--- src/rtl/secded_pkg.sv ---
// Shared types and helpers for the SECDED error monitor slice.
package secded_pkg;

    localparam int unsigned CODE_W = 13;
    localparam int unsigned DATA_W = 8;
    localparam int unsigned SYN_W  = 4;

    typedef enum logic [1:0] {
        OK       = 2'b00,
        DEGRADED = 2'b01,
        FAILED   = 2'b10
    } health_t;

    // One FIFO entry: error classification plus extracted payload.
    typedef struct packed {
        logic              uncorr;
        logic              corr;
        logic [DATA_W-1:0] data;
    } entry_t;

    // Pull the 8 data bits out of the Hamming positions (parity positions 0,1,2,4,8 skipped).
    function automatic logic [DATA_W-1:0] secded_extract_data(input logic [CODE_W-1:0] code);
        return {code[12], code[11], code[10], code[9], code[7], code[6], code[5], code[3]};
    endfunction

endpackage

--- src/rtl/secded_fifo2.sv ---
// Two-entry registered FIFO with valid/ready on both sides.
//  clock, reset_L        : clock, async active-low reset
//  in_valid/in_ready     : write handshake; in_ready is a flop (count < 2)
//  in_data               : write payload
//  out_valid/out_ready   : read handshake; out_valid is a flop (count != 0)
//  out_data              : head entry, straight from the head register
module secded_fifo2 #(
    parameter int unsigned W = 10
) (
    input  logic         clock,
    input  logic         reset_L,
    input  logic         in_valid,
    output logic         in_ready,
    input  logic [W-1:0] in_data,
    output logic         out_valid,
    input  logic         out_ready,
    output logic [W-1:0] out_data
);

    logic [1:0]   count_q;
    logic [1:0]   count_n;
    logic [W-1:0] slot0_q;
    logic [W-1:0] slot1_q;
    logic [W-1:0] slot0_n;
    logic [W-1:0] slot1_n;
    logic         enq;
    logic         deq;

    assign enq      = in_valid & in_ready;
    assign deq      = out_valid & out_ready;
    assign out_data = slot0_q;

    // Slot 0 is always the head; slot 1 shifts forward on dequeue.
    always_comb begin
        count_n = count_q;
        slot0_n = slot0_q;
        slot1_n = slot1_q;
        case ({enq, deq})
            2'b10: begin
                if (count_q == 2'd0) slot0_n = in_data;
                else                 slot1_n = in_data;
                count_n = count_q + 2'd1;
            end
            2'b01: begin
                slot0_n = slot1_q;
                count_n = count_q - 2'd1;
            end
            2'b11: begin
                if (count_q == 2'd1) begin
                    slot0_n = in_data;
                end else begin
                    slot0_n = slot1_q;
                    slot1_n = in_data;
                end
            end
            default: ;
        endcase
    end

    // Handshake flags follow the next count so they stay registered.
    always_ff @(posedge clock or negedge reset_L) begin
        if (!reset_L) begin
            count_q   <= 2'd0;
            slot0_q   <= '0;
            slot1_q   <= '0;
            in_ready  <= 1'b1;
            out_valid <= 1'b0;
        end else begin
            count_q   <= count_n;
            slot0_q   <= slot0_n;
            slot1_q   <= slot1_n;
            in_ready  <= (count_n != 2'd2);
            out_valid <= (count_n != 2'd0);
        end
    end

endmodule

--- src/rtl/secded_err_monitor.sv ---
// SECDED decoder back end: extracts data into a 2-entry FIFO, counts errors, tracks health.
//  clock, reset_L                    : clock, async active-low reset
//  in_valid/in_ready, in_code,
//  in_syndrome, in_is1BitErr/2BitErr : decoder result stream
//  out_valid/out_ready, out_data,
//  out_corrected, out_uncorr         : extracted data stream with error flags
//  clr_counts                        : sync clear of counters, last syndrome, health
//  cnt_corr, cnt_uncorr              : saturating error counters
//  last_syndrome, health             : most recent error syndrome and health state
module secded_err_monitor
    import secded_pkg::*;
#(
    parameter int unsigned CNT_W       = 8,
    parameter int unsigned DEGRADE_TH  = 4,
    parameter bit          DROP_UNCORR = 1'b1
) (
    input  logic              clock,
    input  logic              reset_L,
    input  logic              in_valid,
    output logic              in_ready,
    input  logic [CODE_W-1:0] in_code,
    input  logic [SYN_W-1:0]  in_syndrome,
    input  logic              in_is1BitErr,
    input  logic              in_is2BitErr,
    output logic              out_valid,
    input  logic              out_ready,
    output logic [DATA_W-1:0] out_data,
    output logic              out_corrected,
    output logic              out_uncorr,
    input  logic              clr_counts,
    output logic [CNT_W-1:0]  cnt_corr,
    output logic [CNT_W-1:0]  cnt_uncorr,
    output logic [SYN_W-1:0]  last_syndrome,
    output logic [1:0]        health
);

    localparam logic [CNT_W-1:0] CNT_MAX = '1;

    logic             accept;
    logic             is_corr;
    logic             is_uncorr;
    logic             enq;
    entry_t           in_entry;
    entry_t           out_entry;
    logic [CNT_W-1:0] cnt_corr_n;
    logic [CNT_W-1:0] cnt_uncorr_n;
    logic [SYN_W-1:0] syn_n;
    health_t          health_q;
    health_t          health_n;

    assign accept    = in_valid & in_ready;
    assign is_uncorr = in_is2BitErr;
    assign is_corr   = in_is1BitErr & ~in_is2BitErr;
    assign enq       = accept & ~(is_uncorr & DROP_UNCORR);

    assign in_entry.uncorr = is_uncorr;
    assign in_entry.corr   = is_corr;
    assign in_entry.data   = secded_extract_data(in_code);

    secded_fifo2 #(
        .W($bits(entry_t))
    ) u_fifo (
        .clock    (clock),
        .reset_L  (reset_L),
        .in_valid (enq),
        .in_ready (in_ready),
        .in_data  (in_entry),
        .out_valid(out_valid),
        .out_ready(out_ready),
        .out_data (out_entry)
    );

    assign out_data      = out_entry.data;
    assign out_corrected = out_entry.corr;
    assign out_uncorr    = out_entry.uncorr;
    assign health        = health_q;

    // Next statistics: clear first, then apply any error accepted this cycle.
    always_comb begin
        cnt_corr_n   = clr_counts ? '0 : cnt_corr;
        cnt_uncorr_n = clr_counts ? '0 : cnt_uncorr;
        syn_n        = clr_counts ? '0 : last_syndrome;
        health_n     = clr_counts ? OK : health_q;
        if (accept && is_corr) begin
            if (cnt_corr_n != CNT_MAX) cnt_corr_n = cnt_corr_n + CNT_W'(1);
            syn_n = in_syndrome;
            if (health_n == OK && 32'(cnt_corr_n) >= DEGRADE_TH) health_n = DEGRADED;
        end
        if (accept && is_uncorr) begin
            if (cnt_uncorr_n != CNT_MAX) cnt_uncorr_n = cnt_uncorr_n + CNT_W'(1);
            syn_n    = in_syndrome;
            health_n = FAILED;
        end
    end

    // Statistics and health state registers.
    always_ff @(posedge clock or negedge reset_L) begin
        if (!reset_L) begin
            cnt_corr      <= '0;
            cnt_uncorr    <= '0;
            last_syndrome <= '0;
            health_q      <= OK;
        end else begin
            cnt_corr      <= cnt_corr_n;
            cnt_uncorr    <= cnt_uncorr_n;
            last_syndrome <= syn_n;
            health_q      <= health_n;
        end
    end

endmodule

--- config.mk ---
export PLATFORM = ihp-sg13g2
export DESIGN_NAME = secded_err_monitor
export DESIGN_NICKNAME = d
export VERILOG_FILES = /design/src/rtl/secded_pkg.sv /design/src/rtl/secded_fifo2.sv /design/src/rtl/secded_err_monitor.sv
export SDC_FILE = /design/constraint.sdc
export NUM_CORES = 1
export LEC_CHECK = 0
export BUFFER_PORTS_ARGS = -buffer_cell sg13g2_buf_1
export CORE_AREA = 24 24 139 142
export CTS_CLUSTER_DIAMETER = 100
export DETAILED_ROUTE_END_ITERATION = 7
export DIE_AREA = 0 0 163 166
export GPL_TIMING_DRIVEN = 0
export PLACE_DENSITY_LB_ADDON = 0.05
export RECOVER_POWER = 100
export SYNTH_ARGS = -nofsm -noshare
export SYNTH_HDL_FRONTEND = slang
export SYNTH_SLANG_ARGS = --single-unit
--- constraint.sdc ---
create_clock -name clock -period 2.3 [get_ports clock]
set_clock_uncertainty 0.15 [all_clocks]
set_input_delay 0.115 -clock clock [delete_from_list [all_inputs] [get_ports clock]]
set_output_delay 0.115 -clock clock [all_outputs]
set_load 0.01 [all_outputs]
==> impl_results.md, run 1 <==
* # diodes at 0
* Netlist area before placement at between 4000 and 5000 µm²
* Uppermost signal routing layer after detailed routing: Metal4
* Buffers added on ports at 52
* Number of setup buffers added after CTS at 0
* Crit path capture type: register
* Leading cell types in the layout, fill and taps excluded: sg13g2_buf_1, sg13g2_dfrbpq_1, sg13g2_inv_1, sg13g2_nand2b_1
* Final std cells w/o fill at 360
* Number of max-fanout violations in the final report at 0
* Design internal power at roughly 0.0018 W
* Number of antenna violations at the first check in global routing at 0
* Initial cell density of the core at 34.5%
* Clock transition at the registers of the reported paths at roughly 50 ps
* Cells after Synth at approximately 260
* Root buffer cell: sg13g2_buf_4
* Num rows at 30
* Required time of the critical path at around 2300 ps
* Synthesized flop and latch total at 46
* Clock tree from TritonCTS: built
* Number of buffers created by CTS at 9
* Horizontal die dimension at 163 µm
* Insertion delay to the later sink of the worst-skew pair at ~230 ps
* Post-CTS Hold Buffers at 14
* Worst reg2reg path depth at 8
* # nets final at 384
* Max Transition Viols Final at 0
* Final TNS setup at 0 ps
* IO Count at 58
* Number of placed instances, taps included at ~340
* WS Path Type: register to register
* Final Hold Violating Endpoints at 0
* Synth Net Count at about 290
* Fraction of final layout cells sized beyond drive strength 1 at between 3 and 4%
* Number of global-route vias before repair at between 2000 and 2500
* Commonest non-fill, non-tap cell in the layout: sg13g2_buf_1
* Synth Area per Inst at roughly 17 µm²
* Total power after layout at 0.00242 W
* Post-Route WL at around 10000 µm
* Data arrival time of the critical path at roughly 1500 ps
* Post-synth top flop: sg13g2_dfrbpq_1
* Global-route usage over all layers at around 5.5%
* Clk pwr share at a little over an eighth
* PD cells at approximately 450 nW/µm²
* Deepest level of the CTS H-tree at 3
* Top cell type by total area after synthesis: sg13g2_dfrbpq_1
* Fill count at 847
* CP Max Fanout at 8
* HPWL Detailed at roughly 8000 µm
* Final core utilization at 40.9%
* Clk sinks at 46
* Final-report setup violation count at 0
* Total routed wire length on the Metal2 layer at a little under 5000 µm
* Period utilisation layout at about 67%
* Worst voltage drop across the vdd grid at between 4 and 5 mV
* Fmax at between 600 and 700 MHz
* Drt first pass iters at 4
* Height of the die at 166 µm
* Reported max-cap violation count at 0
* Part of the Yosys area used for sequential elements at around half
* Length of routed Metal3 wiring at approximately 5300 µm
* Average detailed-routed wire length per instance at roughly 29 µm
* Largest net degree at the start of global routing at 9
* Net Switching at 0.000597 W
* Rel. slew slack at 82.3%
* Number of well taps at 0
* Die Area at roughly 27000 µm²
* Yosys top cell area share at between 50% and 60%
* Top area cells in the synthesized netlist: sg13g2_dfrbpq_1, sg13g2_mux2_1, sg13g2_a221oi_1
* Number of vias after detailed routing at roughly 2200
* HP Class: input port to register
* Critical path startpoint category: register
* Vias per inst at 6.15
* First-pass GRT wire length at around 16000 µm
* Final worst path period need at between 1500 and 2000 ps
* Gp weighted congestion at 0.506
* Run status: completed
* Worst-margin pin slew at 443 ps
* WHS at between 30 and 40 ps
* Post-cts gate resize count at 0
* Number of warnings printed during yosys synthesis at 1
* Area growth from synthesis to layout at 18.6%
* Sequential group share of total power at around three fifths
* Combinational fraction of design power at roughly 27%
* Leakage power figure at 496 nW
* Post-detailed-route DRC marker count at 0
* Iteration-0 DRC Markers at 134
* RSZ-0062 raised after global routing: no
* Deepest clock path buffer count at 2
* Hold path cells at 4
* GR Overflow Total at 0
* Switching power share of the total at about a quarter
* Placeable core region at around 13000 µm²
* Number of antenna-violating nets in the routed design at 0
* Synth unique cells at 30
* Total Metal4 wirelength after detailed routing at between 200 and 300 µm
layer usage:
| layer | vias to the layer above | global-route usage, % |
|---|---|---|
| Metal3 | 33 | 9.91 |
| Metal4 | 0 | 0.310 |
| Metal5 | - | 0 |
| Metal1 | 1165 | - |
| Metal2 | 1016 | 11.8 |
cells by family (layout without fill, tap and decap cells):
kind of cell / count (synthesis) / in the layout / synth area share, %
AOI/OAI and AO/OA: 53 / 53 / 12.5
muxes: 18 / 18 / 7.28
buffers and inverters: 36 / 133 / 5.46
DFF: 46 / 46 / 50.2
and+or+nand+nor: 103 / 103 / 22.3
xor gates and xnor gates: 7 / 7 / 2.26
worst max-delay path, stage by stage (launching register included):
cell and delay (ps):
sg13g2_dfrbpq_1 190, sg13g2_nand2_1 60, sg13g2_buf_1 120, sg13g2_buf_1 240, sg13g2_buf_1 150, sg13g2_buf_1 190, sg13g2_nand4_1 150, sg13g2_a21oi_1 110
sg13g2_a221oi_1 50
power by group through the flow:
stage               clock (W)  sequential (W)  combinational, W
floorplan                   0         0.00145          0.000425
global placement            0         0.00145          0.000632
detailed placement          0         0.00145          0.000663
CTS                  0.000347         0.00143          0.000683
global route         0.000378         0.00145          0.000739
finish               0.000331         0.00143          0.000661
layout make-up:
type | count | area, µm² | share of cell area [%]
Sequential cell | 46 | 2250 | 42.3
Multi-Input combinational cell | 181 | 1950 | 36.6
Inverter | 20 | 109 | 2.04
Buffer | 16 | 122 | 2.28
Clock inverter | 2 | 10.9 | 0.204
Timing Repair Buffer | 86 | 751 | 14.1
Clock buffer | 9 | 131 | 2.45
state kept, by name, summed over array words and instances (netlist names):
name	flops
last_syndrome	4
u_fifo.count_q	2
u_fifo.out_valid	1
cnt_uncorr	8
u_fifo.in_ready	1
cnt_corr	8
u_fifo.out_data	10
health	2
u_fifo.slot1_q	10
per-stage QoR:
step                      cell area [µm²]  setup WS (ps)
after detailed placement             5010            791
after floorplan                      4490           1170
after global placement               4870            574
after CTS                            5380            786
after global routing                 5330            569
final                                5330            760
Yosys cell counts, drive strengths merged (3+ instances only):
cell type  count
nor2           8
nor4           6
o21ai         18
buf           16
mux2          18
nor2b          7
nand2         18
a221oi        12
inv           20
dfrbpq        46
nor3          10
xnor2          5
and2           4
a21o           3
a21oi         18
nand3b         3
nand4         13
nand2b        20
nand3          7
worst paths after layout:
path | start | end | slack (ps)
setup / recovery | u_fifo.out_valid$_DFF_PN0_ | u_fifo.out_data[1]$_DFFE_PN0P_ | 760
hold / removal | out_ready | u_fifo.count_q[0]$_DFF_PN0_ | 40
setup reg to reg | u_fifo.out_valid$_DFF_PN0_ | u_fifo.out_data[1]$_DFFE_PN0P_ | 760
hold reg to reg | u_fifo.slot1_q[9]$_DFFE_PN0P_ | u_fifo.slot1_q[9]$_DFFE_PN0P_ | 140
max in group asynchronous | reset_L | u_fifo.out_data[2]$_DFFE_PN0P_ | 1590
min in group asynchronous | reset_L | u_fifo.slot1_q[1]$_DFFE_PN0P_ | 90
Note: power is estimated with default switching activity, not from simulation.
==> inputs of run 2 (changes only) <==
clock period = 1.55 ns   (was 2.3 ns; I/O delays follow)
==> run 2 against run 1 <==
Net effect:
- combinational power rose by 53%
- routed wire length rose by 0.33%
- first-iteration DRC count fell by 8.2%
- power rose by 50%
- sequential share of layout area fell by 0.27 points
- count of clock-buffer cells in the layout did not move
- hold slack got worse by 12 ps
- core utilization rose by 0.27 points
- global-route usage barely moved
- worst setup slack got worse by 600 ps
- critical path type unchanged
- critical endpoint is now u_fifo.slot1_q[4]$_DFFE_PN0P_
==> impl_results.md, run 2 (synthesis gave the netlist of run 1 again) <==
* Final core utilization at between 40% and 50%
* Number of global-route vias before repair at 2483
* Post-Route WL at around 10000 µm
* Placed Area at ~5000 µm²
* Drt first pass iters at 4
* Fraction of final layout cells sized beyond drive strength 1 at ~4.7%
* Largest net degree at the start of global routing at 9
* Average detailed-routed wire length per instance at just under 30 µm
* Required time of the critical path at 1520 ps
* RSZ-0062 raised after global routing: no
* CP Max Fanout at 8
* Fmax at 719 MHz
* HPWL Detailed at about 8000 µm
* Area of combinational cells with multiple inputs at a little under 2000 µm²
* Num rows at 30
* Insertion delay to the later sink of the worst-skew pair at 230 ps
* Die Area at between 20000 and 30000 µm²
* Max Transition Viols Final at 0
* WS Path Type: register to register
* Post-detailed-route DRC marker count at 0
* Critical path startpoint category: register
* # diodes at 0
* Clock tree from TritonCTS: built
* Deepest level of the CTS H-tree at 3
* Buffers added on ports at 52
* Fill count at between 800 and 900
* Root buffer cell: sg13g2_buf_4
* Clk sinks at 46
* Design Area, Final at around 5400 µm²
* Rel. slew slack at 87.8%
* Number of setup buffers added after CTS at 0
* Data arrival time of the critical path at 1360 ps
* Worst path cell trace: nand2b_2, nor2_1, o21ai_1, buf_1, buf_1, mux2_1
* Setup WS pre-CTS at approximately 44 ps
* Final-report setup violation count at 0
* Reported max-cap violation count at 0
* Height of the die at around 170 µm
* Clock transition at the registers of the reported paths at approximately 50 ps
* GR Overflow Total at 0
* Top Family by Delay on Critical Path: buffers and inverters
* HP Class: input port to register
* Buffers & Inverters on Critical Path at 2
* Commonest non-fill, non-tap cell in the layout: sg13g2_buf_1
* Iteration-0 DRC Markers at between 100 and 150
* Area of all sequential standard cells at 2250 µm²
* Number of vias after detailed routing at 2216
* Vias per inst at between 6 and 7
* Leakage power figure at between 400 and 500 nW
* Initial cell density of the core at about 35%
* Placeable core region at ~13000 µm²
* Gp weighted congestion at 0.506
* Least setup slack across all paths after layout at between 150 and 200 ps
* IO Count at 58
* Area growth from synthesis to layout at 19.4%
* Final TNS setup at 0 ps
* Worst-margin pin slew at a little over 300 ps
* PD cells at 676 nW/µm²
* Number of well taps at 0
* Final worst path period need at about 1400 ps
* Number of max-fanout violations in the final report at 0
* Final Hold Violating Endpoints at 0
* Number of antenna-violating nets in the routed design at 0
* First-pass GRT wire length at ~16000 µm
* Global-route usage over all layers at approximately 5.5%
* Worst voltage drop across the vdd grid at approximately 7.2 mV
* Number of antenna violations at the first check in global routing at 0
* Horizontal die dimension at 163 µm
* Cell with the largest stage delay on the worst path: sg13g2_buf_1
* Crit path top cell by count: sg13g2_buf_1
* Period utilisation layout at approximately nine tenths
* # nets final at between 300 and 400
* Delay contributed by the slowest stage of the critical path at between 200 and 250 ps
* Run status: completed
* Number of buffers created by CTS at 9
* Crit path capture type: register
* Leading cell types in the layout, fill and taps excluded: sg13g2_buf_1, sg13g2_dfrbpq_1, sg13g2_inv_1, sg13g2_nand2b_1
* Deepest clock path buffer count at 2
-- run 2: path summary, 6_finish.rpt --
kind                                               start                              to  slack (ps)  cells past startpoint
max in group asynchronous                        reset_L  u_fifo.out_data[2]$_DFFE_PN0P_         860                      3
hold reg to reg            u_fifo.slot1_q[9]$_DFFE_PN0P_   u_fifo.slot1_q[9]$_DFFE_PN0P_         140                      1
setup / recovery               u_fifo.in_ready$_DFF_PN1_   u_fifo.slot1_q[4]$_DFFE_PN0P_         160                      6
min in group asynchronous                        reset_L   u_fifo.slot1_q[1]$_DFFE_PN0P_          60                      2
setup reg to reg               u_fifo.in_ready$_DFF_PN1_   u_fifo.slot1_q[4]$_DFFE_PN0P_         160                      6
hold / removal                                  in_valid     u_fifo.count_q[0]$_DFF_PN0_          20                      4
-- run 2: final cells by class --
| class | instances | share of cell area, % |
|---|---|---|
| plain buffers | 16 | 2.27 |
| clock buffers | 9 | 2.44 |
| clock inverters | 2 | 0.203 |
| inverters | 20 | 2.03 |
| multi-input cells | 181 | 36.6 |
| flip-flops and latches | 46 | 42.0 |
| repair buffers | 87 | 14.4 |
-- run 2: what timing repair did --
action / CTS / global route
hold buffers: 15 / 0
endpoints found under the hold margin: 24 / 0
endpoints found under the setup margin: 0 / 7
resized for setup: 0 / 2
-- run 2: per-layer routing --
layer / track usage, % / routed length, µm / up-vias
Metal1: - / - / 1168
Metal2: 11.8 / 4940 / 1017
Metal3: 9.92 / 5330 / 31
Metal4: 0.310 / 205 / 0
Metal5: 0 / 0 / -
-- run 2: tightest hold or removal path: cells and delay by family --
| kind | cells | cell delay [ps] |
|---|---|---|
| buf+inv | 1 | 70 |
| simple gates | 2 | 160 |
| xor+xnor | 1 | 70 |
-- run 2: metrics by stage --
| step | hold slack (ps) | total power [W] | instances |
|---|---|---|---|
| after floorplan | 24.5 | 0.00279 | 263 |
| after global placement | 115 | 0.00308 | 315 |
| after detailed placement | 115 | 0.00313 | 335 |
| after CTS | 17.8 | 0.00368 | 361 |
| after global routing | 52.4 | 0.00384 | 361 |
| final | 23.6 | 0.00363 | 361 |
-- run 2: power by group --
part	internal [W]	switching, W	total [W]
Sequential	0.00203	0.0000967	0.00212
Clock	0.000218	0.000275	0.000493
Combinational	0.000490	0.000520	0.00101
Total	0.00273	0.000891	0.00363
==> inputs of run 3 (changes only) <==
ABC_AREA = 1   (was unset)
CORE_AREA = 24 24 133 136   (was 24 24 139 142)
DIE_AREA = 0 0 157 160   (was 0 0 163 166)
==> run 3 against run 2 <==
Net effect:
- sequential power hardly changed
- cell count fell by 0.28%
- die area decreased by 7.2%
- power down 8.9%
- clock power shrank 3%
- combinational power shrank 29%
- count of clock-buffer cells in the layout unchanged
- highest routed layer unchanged
- routed wire length is 18% lower
==> impl_results.md, run 3 <==
* Required time of the critical path at approximately 1500 ps
* Share of cell area taken by muxes after synthesis at 0%
* Horizontal die dimension at approximately 160 µm
* Final worst path period need at approximately 1400 ps
* Height of the die at 160 µm
* Main combinational cell family by area after synthesis: simple AND/OR/NAND/NOR gates
* Number of well taps at 0
* Num rows at 28
* Placed Area at around 4500 µm²
* Top area cells in the synthesized netlist: sg13g2_dfrbpq_1, sg13g2_o21ai_1, sg13g2_nand2_1
* Fraction of the mapped netlist area in simple logic gates at around 20%
* Synth Area per Inst at approximately 15 µm²
* WHS at 29.5 ps
* IO Count at 58
* # nets final at about 380
* Global-route usage over all layers at under 10%
* Leading cell types in the layout, fill and taps excluded: sg13g2_buf_1, sg13g2_dfrbpq_1, sg13g2_inv_1, sg13g2_nand2_1
* Synth Net Count at roughly 290
* Clock transition at the registers of the reported paths at approximately 40 ps
* Largest net degree at the start of global routing at 9
* Post-detailed-route DRC marker count at 0
* Number of antenna violations at the first check in global routing at 0
* # diodes at 0
* Netlist area before placement at between 4000 and 5000 µm²
* Worst voltage drop across the vdd grid at around 5.4 mV
* HPWL Detailed at between 6000 and 7000 µm
* Number of max-fanout violations in the final report at 0
* Leakage power figure at roughly 430 nW
* Share of the synthesized area in compound gates (AO/OA/AOI/OAI) at 15.3%
* Average detailed-routed wire length per instance at roughly 24 µm
* First-pass GRT wire length at approximately 14000 µm
* Vias per inst at around 5.4
* Number of buffers created by CTS at 9
* Die Area at 25100 µm²
* Drt first pass iters at 4
* Fraction of final layout cells sized beyond drive strength 1 at 9.44%
* Reported max-cap violation count at 0
* Buffers added on ports at 52
* Clk sinks at 46
* Total routed wire length on the Metal2 layer at ~4400 µm
* Number of vias after detailed routing at roughly 1900
* Final-report setup violation count at 0
* Post-synth top cells: sg13g2_dfrbpq_1, sg13g2_inv_1, sg13g2_nand2_1
* Data arrival time of the critical path at approximately 1400 ps
* Synth unique cells at 27
* Commonest non-fill, non-tap cell in the layout: sg13g2_buf_1
* Period utilisation layout at slightly above 90%
* Number of warnings printed during yosys synthesis at 1
* Top cell type by total area after synthesis: sg13g2_dfrbpq_1
* Rel. slew slack at between 90% and 100%
* Design Area, Final at 4980 µm²
* Part of the Yosys area used for sequential elements at between 50% and 60%
* Yosys top cell area share at ~56%
* Post-synth top flop: sg13g2_dfrbpq_1
* Number of antenna-violating nets in the routed design at 0
* Final core utilization at 43.2%
* CP Max Fanout at 5
* PD cells at 663 nW/µm²
* Initial cell density of the core at 34.8%
* Gp weighted congestion at between 0.4 and 0.5
* Post-synthesis share of cell area spent on xor and xnor gates at 1.09%
* Worst-margin pin slew at about 240 ps
* WS Path Type: input port to register
* Root buffer cell: sg13g2_buf_4
* Length of routed Metal3 wiring at 4080 µm
* Deepest clock path buffer count at 2
* Number of global-route vias before repair at between 2000 and 2500
* Crit path capture type: register
* Area growth from synthesis to layout at 24.1%
* Post-Route WL at 8610 µm
* HP Class: input port to asynchronous set/reset pin
* Worst setup slack for register-to-register paths at 140 ps
* Most common cell in the netlist: sg13g2_dfrbpq_1
* Cells after Synth at roughly 260
* Deepest level of the CTS H-tree at 3
* Fmax at 692 MHz
* Insertion delay to the later sink of the worst-skew pair at approximately 230 ps
* Iteration-0 DRC Markers at about 120
* Final Hold Violating Endpoints at 0
* Uppermost signal routing layer after detailed routing: Metal4
* Run status: completed
* Clock tree from TritonCTS: built
* GR Overflow Total at 0
* Total Metal4 wirelength after detailed routing at about 150 µm
* Placeable core region at between 10000 and 15000 µm²
* Max Transition Viols Final at 0
* Critical path startpoint category: input port
* Synthesized flop and latch total at 46
## run 3: final cells by class
type	instances	area, µm²
buffer	6	45.4
clock buffer	9	131
multi-input combinational	168	1490
clock inverter	2	10.9
sequential	46	2250
inverter	41	247
fill	743	6550
timing repair buffer	88	807
## run 3: final timing paths
kind / from / end / cells past startpoint
worst max register to register: u_fifo.in_ready$_DFF_PN1_ / u_fifo.out_data[2]$_DFFE_PN0P_ / 9
min in group clock: clr_counts / cnt_corr[1]$_DFF_PN0_ / 4
max in group asynchronous: reset_L / last_syndrome[3]$_DFFE_PN0P_ / 3
worst max-delay path: in_is2BitErr / cnt_uncorr[6]$_DFF_PN0_ / 12
worst min-delay path: reset_L / u_fifo.slot1_q[9]$_DFFE_PN0P_ / 2
worst min register to register: u_fifo.slot1_q[9]$_DFFE_PN0P_ / u_fifo.slot1_q[9]$_DFFE_PN0P_ / 1
## run 3: cells by family after synthesis
family	Yosys count
XOR/XNOR	3
AO/OA/AOI/OAI	65
AND/OR/NAND/NOR	100
flip-flops	46
buffers and inverters	47
## run 3: critical path, stage by stage
cell and delay, ps:
sg13g2_buf_1 60, sg13g2_dlygate4sd3_1 400, sg13g2_nand3_1 120, sg13g2_inv_2 70
sg13g2_and3_1 180, sg13g2_nand2b_2 90, sg13g2_nor2b_2 90, sg13g2_nand2_2 80
sg13g2_nor2_2 80, sg13g2_inv_2 50, sg13g2_nor2_1 60, sg13g2_a22oi_1 50
## run 3: routing by layer
| metal | vias up | track usage [%] |
|---|---|---|
| Metal1 | 1069 | - |
| Metal2 | 849 | 11.3 |
| Metal3 | 17 | 8.59 |
| Metal4 | 0 | 0 |
| Metal5 | - | 0 |
## run 3: stage by stage
stage	setup slack [ps]	cells	TNS, ps	total power, W
finish	104	360	0	0.00330
global route	-11.9	360	-11.9	0.00352
CTS	5.28	356	0	0.00333
detailed placement	-165	329	-862	0.00282
global placement	-147	313	-6410	0.00279
floorplan	290	261	0	0.00253
## run 3: timing repair
item                                    4_1_cts  5_1_grt
endpoints found under the hold margin        25        0
pin swaps                                     0        3
setup buffers                                 0        4
endpoints found under the setup margin        8       28
resized for setup                             2       15
hold buffers                                 16        0
## run 3: power by group
| part | switching, W | internal [W] |
|---|---|---|
| Combinational | 0.000437 | 0.000284 |
| Clock | 0.000258 | 0.000217 |
| Sequential | 0.0000846 | 0.00202 |
| Total | 0.000780 | 0.00252 |
